[src/rtl/uart_cmd_pkt_if.sv]
// Bundle of UART byte, command and response handshake signals for uart_cmd_pkt.
//   rx_rdy/rx_data/clr_rx_rdy          : received-byte handshake with the UART
//   cmd/cmd_rdy/clr_cmd_rdy/frame_err  : assembled command to the consumer
//   resp/send_resp/resp_busy/resp_done : response request from the consumer
//   trmt/tx_data/tx_done               : transmit-byte handshake with the UART
// slave is the packetiser view; master is the surrounding system view.
interface uart_cmd_pkt_if #(
    parameter int unsigned CMD_BYTES  = 2,
    parameter int unsigned RESP_BYTES = 1
);
    logic                    rx_rdy;
    logic [7:0]              rx_data;
    logic                    clr_rx_rdy;
    logic [8*CMD_BYTES-1:0]  cmd;
    logic                    cmd_rdy;
    logic                    clr_cmd_rdy;
    logic                    frame_err;
    logic [8*RESP_BYTES-1:0] resp;
    logic                    send_resp;
    logic                    resp_busy;
    logic                    trmt;
    logic [7:0]              tx_data;
    logic                    tx_done;
    logic                    resp_done;

    modport slave (
        input  rx_rdy, rx_data, clr_cmd_rdy, resp, send_resp, tx_done,
        output clr_rx_rdy, cmd, cmd_rdy, frame_err, resp_busy, trmt, tx_data, resp_done
    );

    modport master (
        output rx_rdy, rx_data, clr_cmd_rdy, resp, send_resp, tx_done,
        input  clr_rx_rdy, cmd, cmd_rdy, frame_err, resp_busy, trmt, tx_data, resp_done
    );
endinterface

[src/rtl/uart_cmd_pkt.sv]
// Byte-to-command packetiser between a byte UART and a command consumer.
//   RX: assembles CMD_BYTES bytes (first byte -> MSB) into cmd, flags cmd_rdy,
//       drops partial frames after TIMEOUT_CYC idle cycles (frame_err pulse).
//   TX: sends a RESP_BYTES response MSB first as back-to-back trmt/tx_done bytes.
// Ports: clk, rst_n (async active-low), bus (uart_cmd_pkt_if.slave).
module uart_cmd_pkt #(
    parameter int unsigned CMD_BYTES   = 2,
    parameter int unsigned RESP_BYTES  = 1,
    parameter int unsigned TIMEOUT_CYC = 500000
) (
    input  logic          clk,
    input  logic          rst_n,
    uart_cmd_pkt_if.slave bus
);

    localparam int unsigned CMD_W  = 8 * CMD_BYTES;
    localparam int unsigned RESP_W = 8 * RESP_BYTES;
    localparam int unsigned CNT_W  = $clog2(CMD_BYTES + 1);
    localparam int unsigned TO_W   = $clog2(TIMEOUT_CYC + 1);
    localparam int unsigned IDX_W  = $clog2(RESP_BYTES + 1);

    localparam logic [CNT_W-1:0] CNT_LAST = CNT_W'(CMD_BYTES);
    // frame_err is registered, so the fire decision is taken one cycle early
    localparam logic [TO_W-1:0]  TO_FIRE  = TO_W'(TIMEOUT_CYC - 2);
    localparam logic [TO_W-1:0]  TO_MAX   = TO_W'(TIMEOUT_CYC);
    localparam logic [IDX_W-1:0] IDX_LAST = IDX_W'(RESP_BYTES - 1);

    typedef enum logic {RX_IDLE, RX_COLLECT} rx_state_t;
    typedef enum logic [1:0] {TX_IDLE, TX_SEND, TX_WAIT} tx_state_t;

    rx_state_t         r_rx_state;
    logic [CMD_W-1:0]  r_asm;
    logic [CNT_W-1:0]  r_byte_cnt;
    logic [TO_W-1:0]   r_to_cnt;
    logic [CMD_W-1:0]  r_cmd;
    logic              r_cmd_rdy;
    logic              r_frame_err;

    tx_state_t         r_tx_state;
    logic [RESP_W-1:0] r_shift;
    logic [IDX_W-1:0]  r_idx;
    logic              r_resp_busy;
    logic              r_trmt;
    logic [7:0]        r_tx_data;
    logic              r_resp_done;

    logic [CMD_W-1:0]  w_asm_next;
    logic [CNT_W-1:0]  w_cnt_next;
    logic [RESP_W-1:0] w_shift_next;

    // A byte in IDLE always starts a fresh frame, whatever byte_cnt holds
    assign w_asm_next   = (r_asm << 8) | CMD_W'(bus.rx_data);
    assign w_cnt_next   = ((r_rx_state == RX_IDLE) ? '0 : r_byte_cnt) + CNT_W'(1);
    assign w_shift_next = r_shift << 8;

    assign bus.clr_rx_rdy = bus.rx_rdy;
    assign bus.cmd        = r_cmd;
    assign bus.cmd_rdy    = r_cmd_rdy;
    assign bus.frame_err  = r_frame_err;
    assign bus.resp_busy  = r_resp_busy;
    assign bus.trmt       = r_trmt;
    assign bus.tx_data    = r_tx_data;
    assign bus.resp_done  = r_resp_done;

    // RX framing FSM: byte assembly, inter-byte timeout, cmd_rdy flag
    always_ff @(posedge clk or negedge rst_n) begin
        if (!rst_n) begin
            r_rx_state  <= RX_IDLE;
            r_asm       <= '0;
            r_byte_cnt  <= '0;
            r_to_cnt    <= '0;
            r_cmd       <= '0;
            r_cmd_rdy   <= 1'b0;
            r_frame_err <= 1'b0;
        end else begin
            r_frame_err <= 1'b0;
            if (bus.clr_cmd_rdy) begin
                r_cmd_rdy <= 1'b0;
            end
            case (r_rx_state)
                RX_IDLE: begin
                    if (bus.rx_rdy) begin
                        r_to_cnt  <= '0;
                        r_asm     <= w_asm_next;
                        r_cmd_rdy <= 1'b0;
                        if (w_cnt_next == CNT_LAST) begin
                            // later assignment: completion beats any clear
                            r_cmd      <= w_asm_next;
                            r_cmd_rdy  <= 1'b1;
                            r_byte_cnt <= '0;
                        end else begin
                            r_byte_cnt <= w_cnt_next;
                            r_rx_state <= RX_COLLECT;
                        end
                    end
                end
                RX_COLLECT: begin
                    if (bus.rx_rdy) begin
                        // a byte arriving on the timeout cycle still counts
                        r_to_cnt <= '0;
                        r_asm    <= w_asm_next;
                        if (w_cnt_next == CNT_LAST) begin
                            r_cmd      <= w_asm_next;
                            r_cmd_rdy  <= 1'b1;
                            r_byte_cnt <= '0;
                            r_rx_state <= RX_IDLE;
                        end else begin
                            r_byte_cnt <= w_cnt_next;
                        end
                    end else if (r_to_cnt == TO_FIRE) begin
                        r_frame_err <= 1'b1;
                        r_asm       <= '0;
                        r_byte_cnt  <= '0;
                        r_to_cnt    <= '0;
                        r_rx_state  <= RX_IDLE;
                    end else if (r_to_cnt != TO_MAX) begin
                        r_to_cnt <= r_to_cnt + TO_W'(1);
                    end
                end
                default: r_rx_state <= RX_IDLE;
            endcase
        end
    end

    // TX response FSM: one trmt per byte, next byte on each tx_done
    always_ff @(posedge clk or negedge rst_n) begin
        if (!rst_n) begin
            r_tx_state  <= TX_IDLE;
            r_shift     <= '0;
            r_idx       <= '0;
            r_resp_busy <= 1'b0;
            r_trmt      <= 1'b0;
            r_tx_data   <= '0;
            r_resp_done <= 1'b0;
        end else begin
            r_trmt      <= 1'b0;
            r_resp_done <= 1'b0;
            case (r_tx_state)
                TX_IDLE: begin
                    if (bus.send_resp) begin
                        // trmt is raised on entry so it is visible during SEND
                        r_shift     <= bus.resp;
                        r_idx       <= '0;
                        r_resp_busy <= 1'b1;
                        r_trmt      <= 1'b1;
                        r_tx_data   <= bus.resp[RESP_W-1 -: 8];
                        r_tx_state  <= TX_SEND;
                    end
                end
                TX_SEND: begin
                    r_tx_state <= TX_WAIT;
                end
                TX_WAIT: begin
                    if (bus.tx_done) begin
                        if (r_idx != IDX_LAST) begin
                            r_shift    <= w_shift_next;
                            r_idx      <= r_idx + IDX_W'(1);
                            r_trmt     <= 1'b1;
                            r_tx_data  <= w_shift_next[RESP_W-1 -: 8];
                            r_tx_state <= TX_SEND;
                        end else begin
                            r_resp_done <= 1'b1;
                            r_resp_busy <= 1'b0;
                            r_tx_state  <= TX_IDLE;
                        end
                    end
                end
                default: r_tx_state <= TX_IDLE;
            endcase
        end
    end

endmodule

[src/flat_wrapper.sv]
// flat-port wrapper written by rule: the top's interface ports become plain ports
module uart_cmd_pkt_flat 
#(
    parameter int unsigned CMD_BYTES   = 2,
    parameter int unsigned RESP_BYTES  = 1,
    parameter int unsigned TIMEOUT_CYC = 500000
)
  (clk, rst_n, bus_rx_rdy, bus_rx_data, bus_clr_cmd_rdy, bus_resp, bus_send_resp, bus_tx_done, bus_clr_rx_rdy, bus_cmd, bus_cmd_rdy, bus_frame_err, bus_resp_busy, bus_trmt, bus_tx_data, bus_resp_done);
  uart_cmd_pkt_if #(.CMD_BYTES(CMD_BYTES), .RESP_BYTES(RESP_BYTES)) bus_i ();
  input  logic clk;
  input  logic rst_n;
  input wire logic [$bits(bus_i.rx_rdy)-1:0] bus_rx_rdy;
  input wire logic [$bits(bus_i.rx_data)-1:0] bus_rx_data;
  input wire logic [$bits(bus_i.clr_cmd_rdy)-1:0] bus_clr_cmd_rdy;
  input wire logic [$bits(bus_i.resp)-1:0] bus_resp;
  input wire logic [$bits(bus_i.send_resp)-1:0] bus_send_resp;
  input wire logic [$bits(bus_i.tx_done)-1:0] bus_tx_done;
  output wire logic [$bits(bus_i.clr_rx_rdy)-1:0] bus_clr_rx_rdy;
  output wire logic [$bits(bus_i.cmd)-1:0] bus_cmd;
  output wire logic [$bits(bus_i.cmd_rdy)-1:0] bus_cmd_rdy;
  output wire logic [$bits(bus_i.frame_err)-1:0] bus_frame_err;
  output wire logic [$bits(bus_i.resp_busy)-1:0] bus_resp_busy;
  output wire logic [$bits(bus_i.trmt)-1:0] bus_trmt;
  output wire logic [$bits(bus_i.tx_data)-1:0] bus_tx_data;
  output wire logic [$bits(bus_i.resp_done)-1:0] bus_resp_done;
  assign bus_i.rx_rdy = bus_rx_rdy;
  assign bus_i.rx_data = bus_rx_data;
  assign bus_i.clr_cmd_rdy = bus_clr_cmd_rdy;
  assign bus_i.resp = bus_resp;
  assign bus_i.send_resp = bus_send_resp;
  assign bus_i.tx_done = bus_tx_done;
  assign bus_clr_rx_rdy = bus_i.clr_rx_rdy;
  assign bus_cmd = bus_i.cmd;
  assign bus_cmd_rdy = bus_i.cmd_rdy;
  assign bus_frame_err = bus_i.frame_err;
  assign bus_resp_busy = bus_i.resp_busy;
  assign bus_trmt = bus_i.trmt;
  assign bus_tx_data = bus_i.tx_data;
  assign bus_resp_done = bus_i.resp_done;
  uart_cmd_pkt #(.CMD_BYTES(CMD_BYTES), .RESP_BYTES(RESP_BYTES), .TIMEOUT_CYC(TIMEOUT_CYC)) u_core (.clk(clk), .rst_n(rst_n), .bus(bus_i));
endmodule
[config.mk]
export PLATFORM = ihp-sg13g2
export DESIGN_NAME = uart_cmd_pkt_flat
export DESIGN_NICKNAME = d
export VERILOG_FILES = /design/src/rtl/uart_cmd_pkt_if.sv /design/src/rtl/uart_cmd_pkt.sv /design/src/flat_wrapper.sv
export SDC_FILE = /design/constraint.sdc
export NUM_CORES = 1
export LEC_CHECK = 0
export ABC_AREA = 1
export BUFFER_PORTS_ARGS = -buffer_cell sg13g2_buf_2
export CORE_AREA = 20 20 125 128
export DETAILED_ROUTE_END_ITERATION = 10
export DIE_AREA = 0 0 145 148
export GPL_TIMING_DRIVEN = 0
export PLACE_DENSITY = 0.71
export SYNTH_ARGS = -nofsm -noshare
export SYNTH_HDL_FRONTEND = slang
export SYNTH_SLANG_ARGS = --single-unit
[constraint.sdc]
create_clock -name clk -period 1.27 [get_ports clk]
set_input_delay 0.0635 -clock clk [delete_from_list [all_inputs] [get_ports clk]]
set_output_delay 0.0635 -clock clk [all_outputs]
set_load 0.005 [all_outputs]
# Yosys cells after proc, flatten, opt, wreduce, memory -nomap -nowiden
# Index checks and enable logic that the tools add are counted.
# totals
in_bits	22
ff_bits	62
memories	0
wordCells	93
out_inout_bits	30
romBits	0
ram_bits	0
latch_bits	0
# classes
div_mod_pow	0
order_cmp	0
eq_ne	12
add_sub_neg	3
n_mux	54
bitwise_logic	2
reduce_logical	9
n_mul	0
shift	0
# op_table
op	n
$mux W19	4
$mux W8	6
$pmux W19 S2	1
$mux W16	2
$pmux W8 S2	2
$mux W1	25
$add A19 B1 Y19 const B	1
$eq A19 B19 Y1 const B	1
$ne A19 B19 Y1 const B	1
$or A16 B8 Y16	1
$mux W2	7
$pmux W1 S2	5
$ne A2 B2 Y1 const B	4
$reduce_and A2 Y1	4
$reduce_and A4 Y1	2
$pmux W2 S3	1
$eq A2 B2 Y1 const B	2
$ne A4 B4 Y1 const B	1
$pmux W2 S2	1
$ne A3 B3 Y1 const B	1
$reduce_and A3 Y1	1
$add A2 B1 Y2 const B	1
$eq A2 B1 Y1 const B	1
$logic_not A2 Y1	1
4 further kinds	4

# Logic depth before layout (Yosys ltp)
# Gate-level depths: netlist (run 1).
# logic_depth
depth_word	6
ltp_mapped	12

# Worst setup path after synthesis (run 1)
# No wires, ideal clock.
# synth_timing
path_kind	reg2reg
startpoint	register u_core.r_to_cnt[1]
endpoint	register u_core.r_to_cnt[15]
n_path_buf	0
period_less_slack_ns	1.247
arrival_ns	1.124
path_slack_ns	0.023
required_ns	1.147
path_stages_with_launch	9
setup_time_ns	0.123
cell_sequence	dfrbpq_1 > nand2_2 > nor2_2 > nand4_1 > nor3_2 > nand3_1 > nor3_2 > nand3_1 > a21oi_1
# synth_via
elab_chain_len	5
# synth_rtl
element	line_no	text
from (decl)	uart_cmd_pkt.sv:34	logic [TO_W-1:0] r_to_cnt;
from (signal assigned)	uart_cmd_pkt.sv:117	r_to_cnt <= r_to_cnt + TO_W'(1);
$add A19 B1 Y19	uart_cmd_pkt.sv:117	
$mux W19	uart_cmd_pkt.sv:116	end else if (r_to_cnt != TO_MAX) begin
$mux W19	uart_cmd_pkt.sv:110	end else if (r_to_cnt == TO_FIRE) begin
$mux W19	uart_cmd_pkt.sv:98	if (bus.rx_rdy) begin
$pmux W19 S2	uart_cmd_pkt.sv:80	case (r_rx_state)
# Parallel ways exist; a longest one is shown, timed or not. The select of a mux whose other input is x is not followed.
# A chain may end at the register's enable or synchronous reset.

# Worst setup path in the final report (run 1)
# layout_timing
startpoint	register u_core.r_to_cnt[1]
endpoint	register u_core.r_to_cnt[13]
# Same word-level chain as after synthesis.

==> results of run 1 <==
-- state kept, by name, indices dropped and copies added (netlist names), 2 cells and up --
name	count
u_core.r_asm	8
u_core.r_byte_cnt	2
u_core.r_to_cnt	19
u_core.bus.cmd	16
u_core.bus.tx_data	8
u_core.r_tx_state	2
-- timing repair --
action                                  in CTS  in global routing
hold buffers                                20                  0
setup buffers                               32                 24
pin swaps                                    6                 19
gates resized for setup                     21                 37
hold endpoints to repair                    33                  0
endpoints found under the setup margin      27                 32
cloned                                       0                  0
-- placed cells by master (no fill, tap or decap), types with 4 or more instances in the layout --
master,netlist,final
buf_1,6,58
buf_2,1,56
dfrbpq_1,61,52
inv_1,40,38
nand2_1,47,38
o21ai_1,24,24
buf_8,0,20
dlygate4sd3_1,0,20
nor2_1,25,16
mux2_1,16,16
nand2_2,4,13
nor2_2,1,10
nand3_1,10,10
dfrbpq_2,0,9
nor3_2,2,8
a21oi_1,10,7
nand4_1,5,5
nor3_1,10,4
nor2b_1,4,4
inv_2,0,4
-- cell usage after synthesis, types with 3 or more instances --
cell       n
inv_1     40
nand2_1   47
nand2_2    4
a221oi_1   3
nor3_1    10
nor2_1    25
dfrbpq_1  61
buf_1      6
o21ai_1   24
and3_1     3
mux2_1    16
a21oi_1   10
nand3_1   10
nand4_1    5
nor2b_1    4
-- routing by layer --
metal	wire length (um)	vias up	track usage, %
Metal1	-	1266	-
Metal4	549	0	0.241
Metal2	5930	1101	18.4
Metal3	4230	78	9.89
Metal5	0	-	0
-- report_power, final --
part           internal [mW]  switching, mW
sequential              3.30          0.182
combinational          0.644          0.558
clock                  0.954          0.544
-- logic make-up after synthesis --
kind of cell / Yosys count
buf+inv: 47
simple gates: 115
compound gates: 39
mux: 16
flops: 61
-- stage by stage --
step / std cells / setup WS [ps]
5_1_grt: 430 / -182
6_report: 430 / -74.6
2_1_floorplan: 278 / 23.2
3_3_place_gp: 328 / -232
3_5_place_dp: 345 / -229
4_1_cts: 416 / -56.8
-- cell type report --
class / count / area, um2
multi-input combinational: 170 / 1750
clock buffer: 17 / 392
buffer: 7 / 68.9
timing repair buffer: 132 / 1300
clock inverter: 3 / 16.3
sequential: 61 / 3000
fill: 509 / 3920
inverter: 40 / 230
-- how the worst max path moves through the flow --
| stage | startpoint | endpoint | slack, ps | cells after the start |
|---|---|---|---|---|
| final | u_core.r_to_cnt[1] | u_core.r_to_cnt[13] | -70 | 11 |
| after global routing | u_core.r_to_cnt[1] | u_core.r_to_cnt[15] | -180 | 9 |
| after CTS | u_core.r_to_cnt[3] | u_core.r_to_cnt[15] | -60 | 9 |
| after detailed placement | u_core.r_to_cnt[1] | u_core.r_to_cnt[14] | -230 | 9 |
| after global placement | u_core.r_to_cnt[1] | u_core.r_to_cnt[14] | -230 | 9 |
| after floorplan | u_core.r_to_cnt[1] | u_core.r_to_cnt[15] | 20 | 8 |
-- worst max-delay path, stage by stage, from the launching register on --
cell	delay, ps
dfrbpq_2	200
nand2_2	60
nor2_2	100
nand4_1	140
buf_2	120
nor3_2	80
nand3_1	130
nor3_2	180
nand2_2	90
buf_1	80
nand2_1	30
nor2_1	30
==> metrics.cfg, run 1 <==
[sta]
drv_fanout = 1
final.setup_skew_ps = 11.0
setup-violations-final = 9
min_period_ps = 1340
fmax_ghz = 0.744
fin_crit_sh_pct = 106
slew_violations = 0
fin_ws_ps = -74.6
max_slew.worst_pin.slew_ps = 255
timing.hold.ws_ps = 139
hold_viol_final = 0
relSlewSlack_pct = 89.8
rsz0062_at_grt = true
fin_tns_setup_ps = -379

[route]
vias = 2445
antenna_left = 0
wl_um = 10700
wl_per_cell_um = 24.9
firstDrtPassIters = 4
drc_errors = 0
drt_iter0_drc = 140
via_per_inst = 5.69

[floorplan]
rows = 27
boundaryPins = 52
die_w_um = 145
nWellTaps = 0
chipHeight_um = 148
die_area_mm2 = 0.0215
core_area_mm2 = 0.0107
initial_utilization_pct = 45.7

[finish]
antenna_cells = 0
drive_gt1_share_pct = 29.3
post-route-util_pct = 63.3
syn2layout_area_growth_pct = 38.4
fin_area_mm2 = 0.00676
finalNetCount = 451

[grt]
grt_max_degree = 17
grt_antenna_before_repair = 0
grt_overflow_total = 0
grt_pass1_vias = 2547
grt_pass1_wl_um = 16200
grt.total_usage_pct = 6.84

[synth]
synthMuxAreaShare_pct = 5.95
yosysUniqueCellTypes = 22
synthFlopType = dfrbpq_1
synth_comb_area_leader = simple AND/OR/NAND/NOR gates
synth_area_leader_cell = dfrbpq_1
synth_xor_area_share_pct = 0
yosys_warnings = 1
synth_compound_area_share_pct = 7.65
syn_nets = 300
syn_inst = 278
syn_avg_cell_area_um2 = 17.6
synth_area_leaders = dfrbpq_1 61%, nand2_1 7.0%, mux2_1 5.9%
synth_top_area_share_pct = 61.2
synth_area_mm2 = 0.00488
synth_seq_cells = 61
yosys.area_share.simple_pct = 19.7
ys_seq_area_share_pct = 61.2

[clocking]
cts_tree = done
clkLatencyLatePin_ps = 330
clk_pin_slew_ps = 30
cts_buffers = 17
clockBufferDepth = 2
cts.htree.levels = 4
cts_sinks = 61
root_buffer = buf_4

[critical_path]
critical_path_class = reg2reg
r2r_end = u_core.r_to_cnt[13]
r2r_cells = 11
worstPathRequired_ps = 1490
crit_path_start_kind = flip-flop
r2r-start = u_core.r_to_cnt[1]
cp.arrival_ps = 1560
reg2reg_slack_ps = -70
cp-end-kind = flip-flop
cp_max_fo = 4

[job]
maxCapViolations = 0

[power_and_ir_drop]
finalPower_mw = 6.18
p_leak_nw = 300
irDropWorstVdd_mv = 23.6
powerDensity_mw_per_mm2 = 915

[status]
outcome = finished, violations left
violations = fanout limit, setup timing

[hold_path]
hold_path_class = in2async

[place]
io_buffers = 50
hpwlAfterDp_um = 6830
gp_congestion = 0.530
dpl_cell_area_mm2 = 0.00546

No activity file was read; power rests on OpenSTA's default activity.
==> run 2: changes to the inputs <==
- CORE_AREA: 20 20 125 128 -> 20 20 132 135
- DIE_AREA: 0 0 145 148 -> 0 0 152 155
- PLACE_DENSITY: 0.71 -> default
==> run 2 against run 1 <==
Against the previous run:
- the flow still finishes with violations (fanout limit, setup timing)
- global-route usage down 0.98 points
- clock-buffer cell count unchanged
- via count down 2.7%
- maximum frequency up 0.90%
- cell count down 0.70%
- wire length down 5.5%
- sequential power about the same
- first-iteration DRC count down 37%
- non-clock buffer count down 3
- total power about the same
- core utilization down 7.7 points
- clock power about the same
- critical endpoint is now u_core.r_to_cnt[15]
- largest power group unchanged
- highest routed layer unchanged
==> metrics.cfg, run 2 (synthesized netlist as in run 1, its figures left out) <==
[finish]
finalNetCount = 448  ; -0.67%
post-route-util_pct = 55.6  ; -7.7 points
final_cell_mix = 55 x buf_1, 55 x buf_2, 54 x dfrbpq_1
fillCellCount = 638  ; +25%
drive_gt1_share_pct = 30.2  ; +0.91 points
final_cells = 427  ; -0.70%
antenna_cells = 0  ; unchanged
largest_reg_flops = 19  ; unchanged
syn2layout_area_growth_pct = 39.6
top_register = u_core.r_to_cnt

[sta]
fin_tns_setup_ps = -300  ; +79.6 ps
rsz0062_at_grt = true
max_slew.worst_pin.slew_ps = 245  ; -10.5 ps
drv_fanout = 1  ; unchanged
setup-violations-final = 7  ; -2
final.setup_skew_ps = 4.00  ; -6.98 ps
hold_viol_final = 0  ; unchanged
fin_ws_ps = -62.6  ; +12.0 ps
timing.hold.ws_ps = 217  ; +78.2 ps
slew_violations = 0  ; unchanged
relSlewSlack_pct = 90.2  ; +0.42 points
fmax_ghz = 0.750  ; +0.90%
min_period_ps = 1330  ; -12.0 ps
fin_crit_sh_pct = 105  ; -0.94 points

[route]
vias = 2378  ; -2.7%
drc_errors = 0  ; unchanged
wl_per_cell_um = 23.7  ; -4.8%
via_per_inst = 5.57  ; -2.1%
antenna_left = 0  ; unchanged
drt_iter0_drc = 88  ; -37%
firstDrtPassIters = 4  ; unchanged
wl_um = 10100  ; -5.5%

[place]
placedCellCount = 346  ; +0.29%
hpwlAfterDp_um = 7050  ; +3.3%
gp_congestion = 0.535  ; +0.85%
io_buffers = 50  ; unchanged

[hold_path]
hold_path_class = in2async

[grt]
grt_overflow_total = 0  ; unchanged
grt_max_degree = 17  ; unchanged
grt_pass1_wl_um = 15700  ; -3.4%
grt_antenna_before_repair = 0  ; unchanged
grt.total_usage_pct = 5.87  ; -0.98 points
grt_pass1_vias = 2455  ; -3.6%

[status]
violations = fanout limit, setup timing
outcome = finished, violations left

[floorplan]
nWellTaps = 0  ; unchanged
initial_utilization_pct = 39.8  ; -5.9 points
rows = 29  ; +7.4%
die_area_mm2 = 0.0236  ; +9.8%
chipHeight_um = 155  ; +4.7%
die_w_um = 152  ; +4.8%
core_area_mm2 = 0.0123  ; +15%
boundaryPins = 52  ; unchanged

[power_and_ir_drop]
irDropWorstVdd_mv = 6.37  ; -73%
powerDensity_mw_per_mm2 = 908  ; -0.81%
p_leak_nw = 395  ; +32%

[critical_path]
cp-end-kind = flip-flop
worstPathRequired_ps = 1470  ; -20 ps
critical_path_class = reg2reg
cp-startpoint = u_core.r_to_cnt[1]
r2r-start = u_core.r_to_cnt[1]
crit_path_start_kind = flip-flop
cp_max_fo = 4  ; unchanged
cp.arrival_ps = 1540  ; -20 ps

[clocking]
clockBufferDepth = 2  ; unchanged
cts_tree = done
clk_pin_slew_ps = 30  ; about the same
root_buffer = buf_4
cts.htree.levels = 4  ; unchanged
clkLatencyLatePin_ps = 330  ; about the same
cts_sinks = 61  ; unchanged
cts_buffers = 17  ; unchanged

[job]
maxCapViolations = 0  ; unchanged

==> run 2: cell count changes in the layout (fill, tap and decap cells not counted), sizes merged <==
cell | previous run | this run
buf | 136 | 133
==> run 2: final timing paths <==
path / end / slack, ps / cells past startpoint
worst max-delay path: u_core.r_to_cnt[15] / -60 / 9
worst min-delay path: u_core.r_to_cnt[2] / 220 / 3
worst max register to register: u_core.r_to_cnt[15] / -60 / 9
worst min register to register: u_core.r_byte_cnt[1] / 270 / 2
max in group asynchronous: u_core.r_to_cnt[14] / 640 / 4
min in group clk: bus_clr_rx_rdy / 250 / 2
==> run 2: cell type report <==
cell class / instances / area, um2 / share of cell area (%)
sequential: 61 / 3000 / 44.0
multi-input combinational: 170 / 1760 / 25.9
timing repair buffer: 129 / 1340 / 19.7
clock buffer: 17 / 392 / 5.75
inverter: 40 / 234 / 3.43
buffer: 7 / 68.9 / 1.01
clock inverter: 3 / 16.3 / 0.240
==> run 2: per-layer routing <==
layer | GRT usage, % | routed length (um)
Metal5 | 0 | 0
Metal4 | 0 | 175
Metal3 | 9.07 | 4260
Metal2 | 15.2 | 5680
==> run 2: power breakdown <==
group          switching (mW)  total [mW]  internal [mW]
sequential              0.185        3.49           3.30
combinational           0.533        1.21          0.682
clock                   0.532        1.49          0.953
==> run 2: timing repair <==
item,in CTS,in global routing
setup buffers,28,22
hold buffers,20,0
setup endpoints to repair,29,33
gates cloned,0,0
gates resized for setup,28,38
pin swaps,7,15
hold endpoints to repair,33,0
==> run 2: worst max-delay path, cell delays in order, from the launching register on <==
cell and delay, ps:
dfrbpq_2 200, nand2_2 60, nor2_2 70, buf_2 90, nand4_1 160, nor3_2 140
nand3_1 120, nor3_2 140, nand3_1 140, a21oi_1 90
==> run 2: stage by stage <==
step	total power [mW]	setup WS [ps]	cell area, um2
floorplan	3.95	23.2	4880
global placement	4.43	-191	5340
detailed placement	4.49	-340	5470
CTS	6.08	-16.8	6510
global route	6.45	-189	6820
finish	6.19	-62.6	6820
==> run 3: changes to the inputs <==
- PLACE_DENSITY: default -> 0.74
==> run 3 against run 2 <==
Against the previous run:
- cell count down 1.6%
- non-clock buffer count shrank 7
- critical path depth is the same
- core utilization down 1.5 points
- global-route usage is 0.24 points lower
- combinational power fell by 5%
- cell area is 2.8% lower
- sequential share of layout area is 1.3 points higher
- maximum frequency down 0.18%
- the run still ends with fanout limit, setup timing unresolved
- die area did not move
- worst setup slack lost 2.4 ps
- critical endpoint unchanged
- critical path type unchanged
==> metrics.cfg, run 3 (synthesized netlist as in run 1, its figures left out) <==
[power_and_ir_drop]
irDropWorstVdd_mv = 6.50  ; +2.1%
p_leak_nw = 403  ; +2.1%
powerDensity_mw_per_mm2 = 923  ; +1.6%

[sta]
drv_fanout = 1  ; unchanged
relSlewSlack_pct = 90.9  ; +0.71 points
fin_crit_sh_pct = 105  ; +0.19 points
rsz0062_at_grt = true
fmax_ghz = 0.749  ; -0.18%
max_slew.worst_pin.slew_ps = 227  ; -17.8 ps
final.setup_skew_ps = 5.34  ; +1.33 ps
min_period_ps = 1340  ; +2.40 ps
fin_tns_setup_ps = -622  ; -322 ps
slew_violations = 0  ; unchanged
hold_viol_final = 0  ; unchanged
fin_ws_ps = -65.0  ; -2.40 ps
setup-violations-final = 19  ; +12

[clocking]
cts.htree.levels = 4  ; unchanged
root_buffer = buf_4
clk_pin_slew_ps = 30  ; about the same
cts_sinks = 61  ; unchanged
clockBufferDepth = 2  ; unchanged
cts_tree = done
cts_buffers = 17  ; unchanged
clkLatencyLatePin_ps = 330  ; about the same

[finish]
fin_area_mm2 = 0.00663  ; -2.8%
drive_gt1_share_pct = 27.6  ; -2.6 points
layout_commonest_cell = buf_2
largest_reg_flops = 19  ; unchanged
finalNetCount = 441  ; -1.6%
final_cell_mix = 55 x buf_2, 54 x dfrbpq_1, 50 x buf_1
top_register = u_core.r_to_cnt
syn2layout_area_growth_pct = 35.7
antenna_cells = 0  ; unchanged

[hold_path]
hold_path_class = in2async

[grt]
grt_pass1_vias = 2294  ; -6.6%
grt_antenna_before_repair = 0  ; unchanged
grt_pass1_wl_um = 14800  ; -5.4%
grt.total_usage_pct = 5.63  ; -0.24 points
grt_max_degree = 17  ; unchanged
grt_overflow_total = 0  ; unchanged

[status]
outcome = finished, violations left
violations = fanout limit, setup timing

[floorplan]
chipHeight_um = 155  ; unchanged
core_area_mm2 = 0.0123  ; unchanged
nWellTaps = 0  ; unchanged
rows = 29  ; unchanged
die_area_mm2 = 0.0236  ; unchanged
boundaryPins = 52  ; unchanged
initial_utilization_pct = 39.8  ; unchanged
die_w_um = 152  ; unchanged

[route]
antenna_left = 0  ; unchanged
via_per_inst = 5.74  ; +3.0%
drt_iter0_drc = 151  ; +72%
firstDrtPassIters = 4  ; unchanged
vias = 2409  ; +1.3%
drc_errors = 0  ; unchanged
wl_per_cell_um = 24.2  ; +2.1%
wl_um = 10200  ; +0.39%

[place]
gp_congestion = 0.506  ; -5.4%
post-place-ws_ps = -215  ; +125 ps
io_buffers = 50  ; unchanged
hpwlAfterDp_um = 6880  ; -2.4%
dpl_cell_area_mm2 = 0.00547  ; +0.13%

[critical_path]
worstPathRequired_ps = 1470  ; about the same
r2r_cells = 9  ; unchanged
r2r_end = u_core.r_to_cnt[15]
cp_max_fo = 4  ; unchanged
cp.arrival_ps = 1540  ; about the same
reg2reg_slack_ps = -70  ; about the same
r2r-start = u_core.r_to_cnt[2]
cp-end-kind = flip-flop
critical_path_class = reg2reg
crit_path_start_kind = flip-flop

[job]
maxCapViolations = 0  ; unchanged

[run 3: cell count changes in the layout (fill, tap and decap cells not counted), sizes merged]
cell	change
buf	-7
[run 3: how the worst max path moves through the flow]
stage / startpoint / endpoint / slack (ps)
floorplan: u_core.r_to_cnt[1] / u_core.r_to_cnt[15] / 20
global placement: u_core.r_to_cnt[1] / u_core.r_to_cnt[15] / -180
detailed placement: u_core.r_to_cnt[1] / u_core.r_to_cnt[15] / -220
CTS: u_core.r_to_cnt[1] / u_core.r_to_cnt[15] / -60
global route: u_core.r_to_cnt[2] / u_core.r_to_cnt[14] / -190
finish: u_core.r_to_cnt[2] / u_core.r_to_cnt[15] / -70
[run 3: stage by stage]
step	utilization, %	power, mW	hold slack, ps	std cells
global route	54.1	6.36	179	420
detailed placement	44.7	4.48	239	347
floorplan	-	3.95	161	278
CTS	52.4	6.04	171	408
global placement	43.5	4.41	236	328
finish	54.1	6.11	175	420
[run 3: layer usage]
metal,wire (um),track usage [%],share of wire [%],vias to the layer above
Metal4,454,0,4.5,0
Metal2,5890,15.4,58,1087
Metal5,0,0,0,-
Metal1,-,-,-,1248
Metal3,3810,8.10,38,74
[run 3: repair_timing]
| item | CTS | global route |
|---|---|---|
| gates resized for setup | 20 | 27 |
| pin swaps | 7 | 11 |
| hold buffers | 20 | 0 |
| endpoints found under the hold margin | 33 | 0 |
| setup buffers | 21 | 19 |
| setup endpoints to repair | 25 | 36 |
[run 3: cell type report]
type | count | area (um2)
repair buffers | 122 | 1200
multi-input cells | 170 | 1720
fillers | 645 | 5630
clock buffers | 17 | 392
plain buffers | 7 | 68.9
inverters | 40 | 225
clock inverters | 3 | 16.3
flip-flops and latches | 61 | 3000
[run 3: critical path: stages (launching register included)]
cell and delay (ps):
dfrbpq_2 200, nand2_2 60, nor2_2 90, nand4_1 130, buf_2 120, nor3_2 80, nand3_1 130, nor3_2 170
nand3_1 140, a21oi_1 100
[run 3: power breakdown]
| part | total [mW] | switching [mW] | internal (mW) |
|---|---|---|---|
| registers | 3.49 | 0.183 | 3.30 |
| logic | 1.15 | 0.534 | 0.615 |
| clock network | 1.48 | 0.525 | 0.954 |
